--- src/rtl/alu_operand_pkg.sv ---
// rtl/alu_operand_pkg.sv - shared state encodings and immediate-mode constants for the operand stage
package alu_operand_pkg;

   typedef enum logic [1:0] {
      EMPTY = 2'd0,
      ONE   = 2'd1,
      TWO   = 2'd2
   } stage_state_t;

   localparam logic [1:0] IMM_SIGN  = 2'd0;
   localparam logic [1:0] IMM_ZERO  = 2'd1;
   localparam logic [1:0] IMM_UPPER = 2'd2;

endpackage

--- src/rtl/operand_fwd_mux.sv ---
// rtl/operand_fwd_mux.sv - register-file / forwarding-source selector for one ALU operand
module operand_fwd_mux #(
   parameter int WIDTH = 32,
   parameter int N_FWD = 2,
   parameter int SEL_W = $clog2(N_FWD + 1)
) (
   input  logic [SEL_W-1:0]       i_sel,
   input  logic [WIDTH-1:0]       i_reg_data,
   input  logic [N_FWD*WIDTH-1:0] i_fwd_data,
   output logic [WIDTH-1:0]       o_data
);

   // Select values beyond N_FWD match no slice and keep the register-file value.
   always_comb begin
      o_data = i_reg_data;
      for (int k = 1; k <= N_FWD; k++) begin
         if (i_sel == SEL_W'(k)) begin
            o_data = i_fwd_data[(k-1)*WIDTH +: WIDTH];
         end
      end
   end

endmodule

--- src/rtl/alu_operand_stage.sv ---
// rtl/alu_operand_stage.sv - ALU operand select with two-entry skid buffer at the ID/EX boundary
module alu_operand_stage
   import alu_operand_pkg::*;
#(
   parameter int WIDTH     = 32,
   parameter int IMM_WIDTH = 16,
   parameter int N_FWD     = 2,
   localparam int SEL_W    = $clog2(N_FWD + 1)
) (
   input  logic                   clock,
   input  logic                   reset_n,
   input  logic                   in_valid,
   output logic                   in_ready,
   input  logic [WIDTH-1:0]       read_data1,
   input  logic [WIDTH-1:0]       read_data2,
   input  logic [IMM_WIDTH-1:0]   immediate,
   input  logic [1:0]             imm_mode,
   input  logic                   alu_src,
   input  logic [SEL_W-1:0]       fwd_sel_a,
   input  logic [SEL_W-1:0]       fwd_sel_b,
   input  logic [N_FWD*WIDTH-1:0] fwd_data,
   input  logic                   flush,
   output logic                   out_valid,
   input  logic                   out_ready,
   output logic [WIDTH-1:0]       operand_a,
   output logic [WIDTH-1:0]       operand_b
);

   localparam int EXT_W = WIDTH - IMM_WIDTH;

   stage_state_t     r_state;
   stage_state_t     w_next;
   logic             w_load_main;
   logic             w_main_from_skid;
   logic             w_load_skid;
   logic [WIDTH-1:0] w_fwd_a;
   logic [WIDTH-1:0] w_fwd_b;
   logic [WIDTH-1:0] w_ext;
   logic [WIDTH-1:0] w_b;
   logic [WIDTH-1:0] r_main_a;
   logic [WIDTH-1:0] r_main_b;
   logic [WIDTH-1:0] r_skid_a;
   logic [WIDTH-1:0] r_skid_b;

   operand_fwd_mux #(.WIDTH(WIDTH), .N_FWD(N_FWD), .SEL_W(SEL_W)) u_mux_a (
      .i_sel      (fwd_sel_a),
      .i_reg_data (read_data1),
      .i_fwd_data (fwd_data),
      .o_data     (w_fwd_a)
   );

   operand_fwd_mux #(.WIDTH(WIDTH), .N_FWD(N_FWD), .SEL_W(SEL_W)) u_mux_b (
      .i_sel      (fwd_sel_b),
      .i_reg_data (read_data2),
      .i_fwd_data (fwd_data),
      .o_data     (w_fwd_b)
   );

   always_comb begin
      case (imm_mode)
         IMM_ZERO:  w_ext = {{EXT_W{1'b0}}, immediate};
         IMM_UPPER: w_ext = {immediate, {EXT_W{1'b0}}};
         default:   w_ext = {{EXT_W{immediate[IMM_WIDTH-1]}}, immediate};
      endcase
      w_b = alu_src ? w_ext : w_fwd_b;
   end

   always_ff @(posedge clock or negedge reset_n) begin
      if (!reset_n) begin
         r_state <= EMPTY;
      end else begin
         r_state <= w_next;
      end
   end

   // in_ready is 1 in EMPTY/ONE and out_valid is 1 in ONE/TWO, so in_valid
   // and out_ready alone stand for accept and consume inside each state.
   always_comb begin
      w_next           = r_state;
      w_load_main      = 1'b0;
      w_main_from_skid = 1'b0;
      w_load_skid      = 1'b0;
      if (flush) begin
         w_next = EMPTY;
      end else begin
         case (r_state)
            EMPTY: begin
               if (in_valid) begin
                  w_next      = ONE;
                  w_load_main = 1'b1;
               end
            end
            ONE: begin
               if (in_valid && out_ready) begin
                  w_load_main = 1'b1;
               end else if (in_valid) begin
                  w_next      = TWO;
                  w_load_skid = 1'b1;
               end else if (out_ready) begin
                  w_next = EMPTY;
               end
            end
            TWO: begin
               if (out_ready) begin
                  w_next           = ONE;
                  w_main_from_skid = 1'b1;
               end
            end
            default: w_next = EMPTY;
         endcase
      end
   end

   always_ff @(posedge clock or negedge reset_n) begin
      if (!reset_n) begin
         r_main_a <= '0;
         r_main_b <= '0;
         r_skid_a <= '0;
         r_skid_b <= '0;
      end else begin
         if (w_load_main) begin
            r_main_a <= w_fwd_a;
            r_main_b <= w_b;
         end else if (w_main_from_skid) begin
            r_main_a <= r_skid_a;
            r_main_b <= r_skid_b;
         end
         if (w_load_skid) begin
            r_skid_a <= w_fwd_a;
            r_skid_b <= w_b;
         end
      end
   end

   assign in_ready  = (r_state != TWO);
   assign out_valid = (r_state != EMPTY);
   assign operand_a = r_main_a;
   assign operand_b = r_main_b;

endmodule

--- config.mk ---
export PLATFORM = asap7
export DESIGN_NAME = alu_operand_stage
export DESIGN_NICKNAME = d
export VERILOG_FILES = /design/src/rtl/alu_operand_pkg.sv /design/src/rtl/operand_fwd_mux.sv /design/src/rtl/alu_operand_stage.sv
export SDC_FILE = /design/constraint.sdc
export NUM_CORES = 1
export LEC_CHECK = 0
export CAP_MARGIN = 20
export CELL_PAD_IN_SITES_DETAIL_PLACEMENT = 1
export CELL_PAD_IN_SITES_GLOBAL_PLACEMENT = 1
export CORE_ASPECT_RATIO = 0.6
export CORE_MARGIN = 2.5
export CORE_UTILIZATION = 55
export CORNER = BC
export CTS_BUF_LIST = BUFx8_ASAP7_75t_R
export CTS_CLUSTER_SIZE = 25
export DETAILED_ROUTE_END_ITERATION = 10
export DONT_BUFFER_PORTS = 1
export GPL_ROUTABILITY_DRIVEN = 0
export GPL_TIMING_DRIVEN = 0
export PLACE_DENSITY = 0.86
export SYNTH_ARGS = -nofsm -noshare
export SYNTH_HDL_FRONTEND = slang
export SYNTH_SLANG_ARGS = --single-unit
export TNS_END_PERCENT = 10
--- constraint.sdc ---
# times in ps, capacitances in fF
create_clock -name clock -period 480 [get_ports clock]
set_input_delay 48 -clock clock [delete_from_list [all_inputs] [get_ports clock]]
set_output_delay 48 -clock clock [all_outputs]
set_load 2 [all_outputs]
# Word-level counts from Yosys, hierarchy flattened
# Cells that the tools add are included.
[totals] regBits=130 in_bits=156 output_inout_bits=66 wordCells=50
[op_classes] n_eq_ne=13 mux=27 n_reduce_logical=5
[ops] op="32-bit 2-to-1 mux" n=9
[ops] op="32-bit case mux with 2 select lines" n=1
[ops] op="2-bit 2-to-1 mux" n=6
[ops] op="1-bit 2-to-1 mux" n=9
[ops] op="3-bit != test, second input constant" n=3
[ops] op="2-bit by 1-bit equality test with 1-bit output, second input constant" n=4
[ops] op="2-bit equality test, second input constant" n=4
[ops] op="2-bit case mux with 3 select lines" n=1
[ops] op="4-bit != test, second input constant" n=1
[ops] op="4-bit AND reduction" n=1
[ops] op="2-bit nonzero test" n=2
[ops] op="2-bit logical NOT" n=1
[ops] op="2-bit != test, second input constant" n=1
[ops] op="1-bit case mux with 2 select lines" n=1
[ops] op="1-bit logical AND" n=1

# Depth between registers and ports, before layout
# Gate-level depths: netlist of run 1.
[logic_depth] ltp_word=5 ltp_mapped=8 depth_no_buf=5

# Hierarchy
# From an unflattened synthesis of run 1, not the netlist that was laid out.
[hier_totals] cells_unflattened=1074 hier_area_um2=136.979
[modules_own_cells] mod="alu_operand_stage" instances=1 cells_per_inst=646 area_each_um2=97.059 seq_area_each_um2=49.280
[modules_own_cells] mod="operand_fwd_mux" instances=2 cells_per_inst=214 area_each_um2=19.960 seq_area_each_um2=0.000

# Least setup slack after synthesis of run 1
# OpenSTA, ideal clock, no wires.
[synth_path] path_type="input-to-reg" startpoint="in fwd_sel_b[1]" endpoint="reg r_main_b[11] (netlist: operand_b[11])" setup_time_ps=15.3 arrival_ps=168.4 t_required_ps=464.7 slack_ps=296.3 stages=8 n_path_buf=3 path_cell_list="BUFx3 -> BUFx4f -> BUFx3 -> NAND2x1 -> OA211x2 -> NOR2x1 -> AOI22x1 -> OAI21x1"
[synth_between] elab_chain_len=5 word_cells_on_any_way=6 classes_between="eq/ne (2); mux (4)"
[synth_lines] element="from (decl)" line_no="alu_operand_stage.sv:20" rtl="input logic [SEL_W-1:0] fwd_sel_b,"
[synth_lines] element="2-bit by 1-bit equality test with 1-bit output" line_no="operand_fwd_mux.sv:17" rtl="if (i_sel == SEL_W'(k)) begin"
[synth_lines] element="32-bit 2-to-1 mux" line_no="operand_fwd_mux.sv:17"
[synth_lines] element="32-bit 2-to-1 mux *" line_no="operand_fwd_mux.sv:17"
[synth_lines] element="32-bit 2-to-1 mux *" line_no="alu_operand_stage.sv:65" rtl="w_b = alu_src ? w_ext : w_fwd_b;"
[synth_lines] element="32-bit 2-to-1 mux *" line_no="alu_operand_stage.sv:121" rtl="if (w_load_main) begin"
[synth_lines] element="to (signal assigned)" line_no="alu_operand_stage.sv:123" rtl="r_main_b <= w_b;"
[synth_lines] element="to (signal assigned)" line_no="alu_operand_stage.sv:126" rtl="r_main_b <= r_skid_b;"
[synth_lines] element="to (decl)" line_no="alu_operand_stage.sv:41" rtl="logic [WIDTH-1:0] r_main_b;"
# Every way passes the cells marked *; elsewhere a longest branch is shown, timed or not.
# A chain may end at the register's enable or synchronous reset.

# Final worst setup path of run 1
[layout_path] startpoint="reg r_state[0]" endpoint="reg r_skid_b[27]"
[layout_between] elab_chain_len=3
[layout_lines] element="from (decl)" line_no="alu_operand_stage.sv:31" rtl="stage_state_t r_state;"
[layout_lines] element="from (signal assigned)" line_no="alu_operand_stage.sv:72" rtl="r_state <= w_next;"
[layout_lines] element="2-bit by 1-bit equality test with 1-bit output" line_no="alu_operand_stage.sv:86" rtl="case (r_state)"
[layout_lines] element="1-bit 2-to-1 mux" line_no="alu_operand_stage.sv:86"
[layout_lines] element="1-bit 2-to-1 mux" line_no="alu_operand_stage.sv:83" rtl="if (flush) begin"
[layout_lines] element="to (signal assigned)" line_no="alu_operand_stage.sv:130" rtl="r_skid_b <= w_b;"
[layout_lines] element="to (decl)" line_no="alu_operand_stage.sv:43" rtl="logic [WIDTH-1:0] r_skid_b;"
# No other way between the ends.

==> impl_metrics.py, run 1 <==
metrics = {
    "synth": {
        "synth-simple-area-share_pct": 20.0,
        "syn_inst": 950,
        "ys_seq_elements": 130,
        "syn_area_per_cell_sq_um": 0.131,
        "yosysMostFrequentCell": "DFFASRHQNx1",
        "ys_seq_area_share_pct": 39.4,
        "synth_fa_ha_area_share_pct": 0,
        "synth_area_sq_um": 125,
        "yosys.area.top_type_share_pct": 39.4,
        "synth_ff_type": "DFFASRHQNx1",
        "yosys.area_share.xor_xnor_pct": 0.128,
        "synth_compound_area_share_pct": 30.8,
        "async_flop_share_pct": 100,
        "yosys-top-cells-count": "DFFASRHQNx1 (130), AO21x1 (127), INVx1 (116), NAND2x1 (101), AND2x2 (73)",
        "ys_types": 34,
        "yosys.area.top_type": "DFFASRHQNx1",
        "yosysWarningCount": 1,
        "synth_comb_area_leader": "compound AO/OA/AOI/OAI gates",
        "synth_area_leaders": "DFFASRHQNx1 (39%), AO21x1 (8.9%), NAND2x1 (7.1%)",
    },
    "route": {
        "postRouteWirelength_um": 4270,
        "num_vias": 10251,
        "m4_length_um": 932,
        "drc": 0,
        "dr.pass1.iters": 4,
        "dr_wl_m3_um": 1630,
        "drtIter0Drc": 265,
        "ant_nets": 0,
        "drt-m2-wl_um": 1290,
        "wl_per_cell_um": 3.56,
        "viasPerCell": 8.56,
    },
    "critical_path": {
        "cp-start-kind": "flop",
        "cp.required_ps": 514,
        "r2r-start": "r_state[0]",
        "worst-path-max-fanout": 10,
        "crit_arrival_ps": 243,
        "worst-r2r-cell-count": 7,
        "crit_type": "flop to flop",
        "cp-end-kind": "flop",
        "worstReg2RegEnd": "r_skid_b[27]",
        "rrSetupSlack_ps": 272,
    },
    "timing": {
        "slew_headroom_pct": 28.1,
        "finClkSkew_ps": 4.65,
        "tns_ps": 0,
        "finalCriticalPeriod_ps": 208,
        "rsz0062_at_grt": "no",
        "fmax_mhz": 4800,
        "slew_viol_final": 0,
        "finalSetupViolCount": 0,
        "worst_slew_pin_slew_ps": 230,
        "finalHoldViolCount": 0,
        "fin_hold_ws_ps": 4.98,
        "finalCritPeriodShare_pct": 43.4,
    },
    "cells_and_area": {
        "drive_gt1_share_pct": 31.1,
        "antenna_cells": 0,
        "nFillCells": 1700,
        "finalNetCount": 1257,
        "area_delta_synth_final_pct": 10.1,
    },
    "cts": {
        "cts.path.max_buffers": 2,
        "cts_tree": "built",
        "clock_sinks": 130,
        "htree_levels": 4,
        "path_clk_slew_ps": 13,
        "worst_skew_pair.late_latency_ps": 51,
        "cts_root_buf": "BUFx8",
        "cts_buffers": 17,
    },
    "die": {
        "die_w_um": 24.5,
        "rows": 42,
        "ios": 222,
        "start_util_pct": 56.8,
        "coreArea_sq_um": 220,
        "die_h_um": 16.7,
        "dieArea_sq_um": 408,
    },
    "global_routing": {
        "grt_max_degree": 131,
        "grt_pass1_wl_um": 5950,
        "grt_usage_pct": 12.2,
        "globalRouteOverflowTotal": 0,
        "grt_pass1_vias": 9277,
    },
    "pwr": {
        "p_per_area_mw_per_mm2": 9870,
        "p_leak_nw": 71.1,
        "p_seq_share_pct": 42.4,
        "power.internal_uw": 897,
        "ir_drop_v": 0.00406,
        "clock_power_share_pct": 26.5,
        "power_mw": 1.36,
        "comb_power_share_pct": 31.1,
        "swShare_pct": 33.9,
        "switching_power_uw": 461,
    },
    "min_path": {
        "hold_start": "immediate[12]",
        "holdPathEnd": "operand_b[12]",
        "min_path_type": "primary input to flop",
        "hold_depth": 2,
    },
    "run_status": {
        "outcome": "finished, final reports clean",
    },
    "placement": {
        "portBuffers": 0,
        "dp.final_hpwl_um": 3450,
    },
    "flow_run": {
        "maxCapViolCount": 0,
    },
}
## cell type report
class,instances,area (sq um),share of cell area [%]
Clock buffer,18,3.15,2.29
Sequential cell,130,49.3,35.8
Multi-Input combinational cell,624,63.6,46.2
Timing Repair Buffer,3,0.321,0.233
Clock inverter,14,1.08,0.784
Buffer,77,6.79,4.94
Tap cell,84,2.45,1.78
Inverter,118,5.19,3.77
Tie cell,130,5.69,4.13
## cell usage in the layout, fill, tap and decap left out, types with 28 or more instances in the layout
| cell type | netlist | final |
|---|---|---|
| AND2x2 | 73 | 73 |
| OR3x1 | 30 | 30 |
| DFFASRHQNx1 | 130 | 130 |
| BUFx2 | 50 | 52 |
| OA21x2 | 30 | 30 |
| NAND2x1 | 101 | 101 |
| INVx1 | 116 | 116 |
| TIEHIx1 | 1 | 130 |
| AO21x1 | 127 | 127 |
| OA211x2 | 67 | 67 |
| NOR2x1 | 36 | 36 |
| OR2x2 | 28 | 28 |
## timing repair
item	4_1_cts	5_1_grt
hold endpoints to repair	131	0
setup buffers	0	0
hold buffers	3	0
## cell families (layout without fill, tap and decap cells)
| group | after synthesis | after routing |
|---|---|---|
| other | 1 | 130 |
| and+or+nand+nor | 284 | 284 |
| buffers and inverters | 195 | 230 |
| AOI/OAI and AO/OA | 339 | 339 |
| DFF | 130 | 130 |
| xor gates and xnor gates | 1 | 1 |
## power by group through the flow
stage | Combinational (mW) | Sequential (mW) | Clock [mW]
after detailed placement | 0.411 | 0.583 | 0
after global routing | 0.441 | 0.581 | 0.372
final | 0.422 | 0.576 | 0.360
after global placement | 0.405 | 0.581 | 0
after floorplan | 0.365 | 0.575 | 0
after CTS | 0.422 | 0.576 | 0.359
## registers in the layout, indices dropped and copies added, names as in the netlist
| signal | flops |
|---|---|
| operand_a | 32 |
| operand_b | 32 |
| r_skid_a | 32 |
| r_skid_b | 32 |
| r_state | 2 |
## worst max path at each step
stage,from,end,slack [ps],cells after the start
after floorplan,fwd_sel_b[1],operand_b[11],296,8
after global placement,fwd_sel_b[1],operand_b[1],275,8
final,r_state[0],r_skid_b[27],272,7
after CTS,r_state[0],r_skid_b[27],275,7
after global routing,r_state[0],r_skid_b[27],266,7
after detailed placement,fwd_sel_b[1],operand_b[1],273,8
## critical path, stage by stage (launching register included)
cell	delay [ps]
DFFASRHQNx1	43
BUFx6f	18
OR2x2	20
OR3x1	21
BUFx2	23
BUFx2	32
NAND2x1	13
OA21x2	17
## routing by layer
layer / vias up / global-route usage, % / share of wire, %
M1: 3424 / - / -
M2: 5562 / 25.8 / 30
M3: 1079 / 19.4 / 38
M4: 184 / 8.95 / 22
M5: 2 / 7.40 / 9.7
M6: 0 / 0 / 0
M7: - / 0 / 0
## per-stage QoR
step                      instances  instance area, sq um  setup WS [ps]  utilization [%]
after global routing           1198                   138            266             62.6
after global placement         1163                   133            275             60.5
after floorplan                1079                   131            296                -
after detailed placement       1163                   133            273             60.5
after CTS                      1198                   138            275             62.6
final                          1198                   138            272             62.6
Power figures use the tool's default switching activity.
==> inputs of run 2 (changes only) <==
- CORE_UTILIZATION: 55 -> 51
- PLACE_DENSITY: 0.86 -> 0.81
- clock period: 480 -> 217 ps (I/O delays scaled with it)
==> run 2 against run 1 <==
Compared with the run above:
- worst setup slack got worse by 260 ps
- sequential power rose by 120%
- register-to-register slack got worse by 260 ps
- utilization fell by 2.7 points
- clock skew fell by 2.0 ps
- final cell count rose by 6.8%
- maximum frequency fell by 0.38%
- via count rose by 6.0%
- first-iteration DRC count rose by 25%
- critical path depth did not move
- combinational power rose by 130%
- critical path type unchanged
- largest cell class unchanged
- largest power group unchanged
==> impl_metrics.py, run 2 (synthesis gave the netlist of run 1 again) <==
metrics = {
    "timing": {
        "rsz0062_at_grt": "no",
        "slew_headroom_pct": 14.8,
        "finClkSkew_ps": 2.66,
        "finalCriticalPeriod_ps": 209,
        "setup_ws_ps": 7.90,
        "finalSetupViolCount": 0,
        "tns_ps": 0,
        "worst_slew_pin_slew_ps": 272,
        "finalHoldViolCount": 0,
        "slew_viol_final": 0,
        "finalCritPeriodShare_pct": 96.4,
        "fmax_mhz": 4780,
    },
    "cts": {
        "cts.path.max_buffers": 2,
        "cts_buffers": 17,
        "clock_sinks": 130,
        "cts_root_buf": "BUFx8",
        "worst_skew_pair.late_latency_ps": 50,
        "path_clk_slew_ps": 12,
        "ctsHoldBuffers": 73,
        "cts_tree": "built",
        "cts_setup_buffers": 0,
        "htree_levels": 4,
    },
    "die": {
        "rows": 44,
        "ios": 222,
        "coreArea_sq_um": 239,
        "dieArea_sq_um": 432,
        "start_util_pct": 52.2,
        "die_w_um": 25.2,
        "die_h_um": 17.1,
    },
    "cells_and_area": {
        "multi_input_area_sq_um": 63.6,
        "area_delta_synth_final_pct": 14.7,
        "seqCellArea_sq_um": 49.3,
        "drive_gt1_share_pct": 35.4,
        "finalNetCount": 1334,
        "layout_common_cells": "DFFASRHQNx1 (130), TIEHIx1 (130), BUFx2 (129), AO21x1 (127), INVx1 (117)",
        "nFillCells": 1810,
        "antenna_cells": 0,
        "design_area_sq_um": 143,
    },
    "route": {
        "ant_nets": 0,
        "postRouteWirelength_um": 4550,
        "dr.pass1.iters": 4,
        "drc": 0,
        "num_vias": 10862,
        "drtIter0Drc": 332,
        "viasPerCell": 8.49,
        "wl_per_cell_um": 3.56,
    },
    "pwr": {
        "power_mw": 3.06,
        "p_leak_nw": 74.6,
        "p_per_area_mw_per_mm2": 21400,
        "ir_drop_v": 0.00609,
    },
    "critical_path": {
        "worst-path-max-fanout": 10,
        "cp-start-kind": "flop",
        "cp.required_ps": 253,
        "cp-end-kind": "flop",
        "crit_type": "flop to flop",
        "crit_arrival_ps": 245,
    },
    "global_routing": {
        "grt_max_degree": 131,
        "grt_usage_pct": 12.3,
        "grt_pass1_wl_um": 6370,
        "grt_pass1_vias": 9677,
        "globalRouteOverflowTotal": 0,
    },
    "placement": {
        "dp_worst_setup_slack_ps": 16.2,
        "dp.final_hpwl_um": 3490,
        "portBuffers": 0,
        "place_area_sq_um": 133,
    },
    "run_status": {
        "outcome": "finished, final reports clean",
    },
    "min_path": {
        "min_path_type": "primary input to asynchronous set/reset pin",
    },
    "flow_run": {
        "maxCapViolCount": 0,
    },
}
[run 2: cell types whose count changed in the layout (fill, tap and decap cells not counted)]
cell   previous run  this run
BUFx8            19        21
INVx1           116       117
INVx4             3         1
INVx5             3         0
BUFx2            52       129
INVx3             3         4
INVx2             7         8
[run 2: worst paths after layout]
check	startpoint	to	slack, ps	cells after the start
setup / recovery	r_state[0]	r_skid_b[27]	8	7
hold / removal	reset_n	r_skid_b[22]	2	3
setup reg to reg	r_state[0]	r_skid_b[27]	8	7
min in group clock	read_data1[27]	operand_a[27]	2	3
max in group asynchronous	reset_n	r_skid_a[8]	133	3
hold reg to reg	operand_a[1]	operand_a[1]	39	1
[run 2: metrics by stage]
step	hold slack (ps)	std cells	utilization (%)
3_3_place_gp	12.8	1167	55.6
6_report	2.04	1279	59.9
2_1_floorplan	4.80	1079	-
4_1_cts	0.106	1272	59.7
3_5_place_dp	12.8	1167	55.6
5_1_grt	0.0585	1279	59.9
[run 2: final cells by class]
cell class,count,share of cell area [%]
timing repair buffer,80,4.14
clock buffer,20,2.44
tie,130,3.97
buffer,77,4.74
multi-input combinational,624,44.4
clock inverter,12,0.539
inverter,118,3.62
tap,88,1.79
sequential,130,34.4
[run 2: metal layers]
layer,global-route usage [%],wire length [um],vias to the layer above,share of wire (%)
M1,-,-,3578,-
M2,26.4,1480,5946,32
M3,20.2,1810,1141,40
M4,8.45,890,193,20
M5,6.24,374,4,8.2
M6,0,0,0,0
M7,0,0,-,0
[run 2: report_power, final]
group | switching, mW | internal [mW] | leakage, nW
Combinational | 0.492 | 0.487 | 55.6
Sequential | 0.157 | 1.12 | 15.4
Clock | 0.369 | 0.435 | 3.52
Total | 1.02 | 2.04 | 74.6
[run 2: worst max-delay path, cell delays in order, from the launching register on]
cell and delay, ps:
DFFASRHQNx1 42, BUFx6f 18, OR2x2 20, OR3x1 20, BUFx2 23, BUFx2 33, NAND2x1 13, OA21x2 17
